<file path="src/rtl/my_1bit_alu_v2.sv">
// my_1bit_alu_v2: one bit slice of a chainable ALU.
// Each operand may be inverted before use. The slice does AND, OR, full-adder
// ADD and XOR. Result and carry are registered on one clock edge. A subtract is
// formed by setting binvert and driving carryIn=1 into the LSB slice.
module my_1bit_alu_v2 (
   input  logic       clk,
   input  logic       rst,
   input  logic       in1,
   input  logic       in2,
   input  logic       carryIn,
   input  logic       ainvert,
   input  logic       binvert,
   input  logic [1:0] op,
   output logic       carryOut,
   output logic       result
);

   logic ea;
   logic eb;
   logic sum;
   logic cout;
   logic result_d;
   logic carry_out_d;
   logic result_q;
   logic carry_out_q;

   // Condition the operands, run the adder unconditionally so the chained carry is always valid, then pick the result.
   always_comb begin
      ea          = in1 ^ ainvert;
      eb          = in2 ^ binvert;
      sum         = ea ^ eb ^ carryIn;
      cout        = (ea & eb) | (ea & carryIn) | (eb & carryIn);
      result_d    = op[1] ? (op[0] ? (ea ^ eb) : sum)
                          : (op[0] ? (ea | eb) : (ea & eb));
      carry_out_d = cout;
   end

   // Output register; reset clears both bits right away, without waiting for a clock edge.
   always_ff @(posedge clk or posedge rst) begin
      if (rst) begin
         result_q    <= 1'b0;
         carry_out_q <= 1'b0;
      end else begin
         result_q    <= result_d;
         carry_out_q <= carry_out_d;
      end
   end

   assign result   = result_q;
   assign carryOut = carry_out_q;

endmodule

</file>
<file path="config.mk">
export PLATFORM = ihp-sg13g2
export DESIGN_NAME = my_1bit_alu_v2
export DESIGN_NICKNAME = d
export VERILOG_FILES = /design/src/rtl/my_1bit_alu_v2.sv
export SDC_FILE = /design/constraint.sdc
export NUM_CORES = 1
export LEC_CHECK = 0
export BUFFER_PORTS_ARGS = -buffer_cell sg13g2_buf_4
export CORE_AREA = 24 24 87 90
export CTS_BUF_LIST = sg13g2_buf_16
export CTS_CLUSTER_SIZE = 5
export DETAILED_ROUTE_END_ITERATION = 7
export DIE_AREA = 0 0 111 114
export GPL_TIMING_DRIVEN = 0
export PLACE_DENSITY = 0.3
export SETUP_SLACK_MARGIN = 0.5
export SYNTH_ARGS = -nofsm -noshare
export SYNTH_HDL_FRONTEND = slang
export SYNTH_SLANG_ARGS = --single-unit
</file>
<file path="constraint.sdc">
create_clock -name clk -period 0.8 [get_ports clk]
set_input_delay 0.04 -clock clk [delete_from_list [all_inputs] [get_ports clk]]
set_output_delay 0.04 -clock clk [all_outputs]
set_load 0.005 [all_outputs]
</file>
==> flow_summary.toml <==
[outcome]
status = "finished, final reports clean"

[drt]
routed_via_density = 4.75
dr.pass1.iters = 4
drc = 0
wl_per_cell_um = 23.7
num_vias = 133
ant_nets = 0
drtIter0Drc = 1
wirelength_um = 663

[critical_path]
worstSetupPathType = "primary input to flop"
end_kind = "flop"
critPathCapture = "result"
critPathMaxStageDelay_ns = 0.12
cp.arrival_ns = 0.54
crit_path_cell_trace = "buf_8 -> xor2_1 -> and2_2 -> a21o_1 -> a21o_1"
worstSetupStartpointType = "primary input"
crit_start = "in2"
cp_slowest_cell = "and2_2"
critPathMaxFanout = 3
cpMostUsedCell = "a21o_1"
required_ns = 0.80

[yosys]
syn-instance-count = 15
yosys-top-cells-count = "a21o_1 (2), dfrbpq_1 (2), inv_1 (2), nor2_1 (2), xor2_1 (2)"
syn-num-nets = 24
synth_flop_cell = "dfrbpq_1"
synth_seq_cells = 2
syn_area_per_cell_um2 = 15.1
ys_seq_area_share_pct = 43.2
synth_area_leaders = "dfrbpq_1 (43%), xor2_1 (13%), a21o_1 (11%), nor2_1 (6.4%), and2_2 (4.8%)"
ys_warn_count = 1
yosysTopAreaCell = "dfrbpq_1"
yosysUniqueCellTypes = 10
syn_area_um2 = 227
synth_top_area_share_pct = 43.2

[pwr]
cellInternalPower_mw = 0.774
ir_worst_vdd_mv = 0.760
p_leak_nw = 207
p_clk_share_pct = 70.5
p_per_area_mw_per_mm2 = 1500
p_comb_share_pct = 11.4
p_seq_share_pct = 18.1
switching_share_pct = 12.9
p_switching_mw = 0.115
total_power_mw = 0.890

[timing]
fin_crit_sh_pct = 67.6
slew_violations = 0
min_period_ns = 0.541
setup_slack_ns = 0.259
drv_fanout = 0
report.final.setup_viol = 0
worst_pin_slew_ns = 0.116
rsz0062_at_grt = "yes"
tns_ns = 0
timing.fmax_ghz = 1.85
hold_viol = 0
slew_headroom_pct = 95.4

[clock_network]
htree_levels = 1
cts_sinks = 2
postCtsSetupRepairBufs = 0
cts_root_buffer = "buf_16"
cts_buffers = 3
cts_tree = "done"
clk_pin_slew_worst_paths_ns = 0.02
cts_buffer_depth = 2

[grt]
antenna_found_initial = 0
grt_use_total_pct = 0.846
grt_start_max_net_pins = 4
grt_overflow = 0
grt_pass1_wl_um = 1020
grt_pass1_vias = 170

[final_layout]
stdcell_count = 28
drive_above_1_share_pct = 64.3
fill_cells = 291
nNetsFinal = 39
postLayoutCellArea_um2 = 591
syn2layout_area_growth_pct = 161
antenna-diode-count = 0

[die]
num_rows = 16
dieWidth_um = 111
io_pins = 11
start_util_pct = 5.96
die_h_um = 114
core_area_mm2 = 0.00380
taps = 0
dieArea_mm2 = 0.0127

[job]
cap_violations = 0

[placement]
place.detailed.hpwl_um = 578
dp_slack_ns = 0.127
routabilityCongestion = 0.489
numPortBuffers = 10
dp_cells = 25
placed_cell_area_um2 = 372

[min_path]
hold_path.class = "primary input to flop"
[state kept, by name, indices dropped and copies added, names as in the netlist]
| register | count |
|---|---|
| carryOut | 1 |
| result | 1 |
[worst min-delay path by stage]
stage	startpoint	endpoint	slack, ns	depth (start not counted)
floorplan	carryIn	carryOut	0.15	2
global placement	carryIn	carryOut	0.24	3
detailed placement	carryIn	carryOut	0.24	3
CTS	carryIn	carryOut	0.12	3
global route	rst	carryOut	0.15	2
finish	carryIn	carryOut	0.13	3
[through the flow]
stage / hold slack (ns) / util, %
floorplan: 0.155 / -
detailed placement: 0.240 / 9.78
CTS: 0.122 / 14.3
finish: 0.133 / 15.6
global route: 0.151 / 15.6
global placement: 0.241 / 9.78
[cell families (layout without fill, tap and decap cells)]
kind of cell	Yosys count	count (layout)	synth area share, %
xor gates and xnor gates	2	2	12.8
AOI/OAI and AO/OA	4	4	19.2
and+or+nand+nor	5	5	20.0
DFF	2	2	43.2
buffers and inverters	2	15	4.80
[power by group through the flow]
stage | registers [mW] | clock network, mW | logic [mW]
after floorplan | 0.155 | 0 | 0.0270
after global placement | 0.155 | 0 | 0.0741
after detailed placement | 0.155 | 0 | 0.0746
after CTS | 0.154 | 0.632 | 0.0842
after global routing | 0.162 | 0.642 | 0.111
final | 0.161 | 0.627 | 0.101
[routing by layer]
layer / vias up / wire (um) / GRT usage (%)
Metal1: 77 / - / -
Metal2: 56 / 227 / 1.43
Metal3: 0 / 435 / 1.88
Metal4: 0 / 0 / 0
Metal5: - / 0 / 0
[placed cells by master (no fill, tap or decap)]
cell	instances
xor2_1	2
nor3_1	1
inv_1	2
and2_2	1
nor2_2	2
buf_8	5
buf_4	4
nor2_1	1
o21ai_1	1
buf_16	4
dfrbpq_2	2
a21o_1	2
a21oi_1	1
[worst max-delay path: cells and delay by family]
family	cells	cell delay, ns
xor+xnor	1	0.11
compound gates	2	0.21
simple gates	1	0.12
buf+inv	1	0.06
[area by class of cell]
class | instances | area [um^2] | share of cell area, %
Multi-Input combinational cell | 11 | 122 | 20.6
Clock buffer | 3 | 136 | 23.0
Inverter | 2 | 10.9 | 1.84
Timing Repair Buffer | 10 | 221 | 37.4
Sequential cell | 2 | 102 | 17.2
[timing repair]
| action | 4_1_cts | 5_1_grt |
|---|---|---|
| gates resized for setup | 4 | 6 |
| hold buffers | 0 | 0 |
| pin swaps | 3 | 2 |
| setup endpoints to repair | 4 | 4 |
Power figures use the tool's default switching activity.
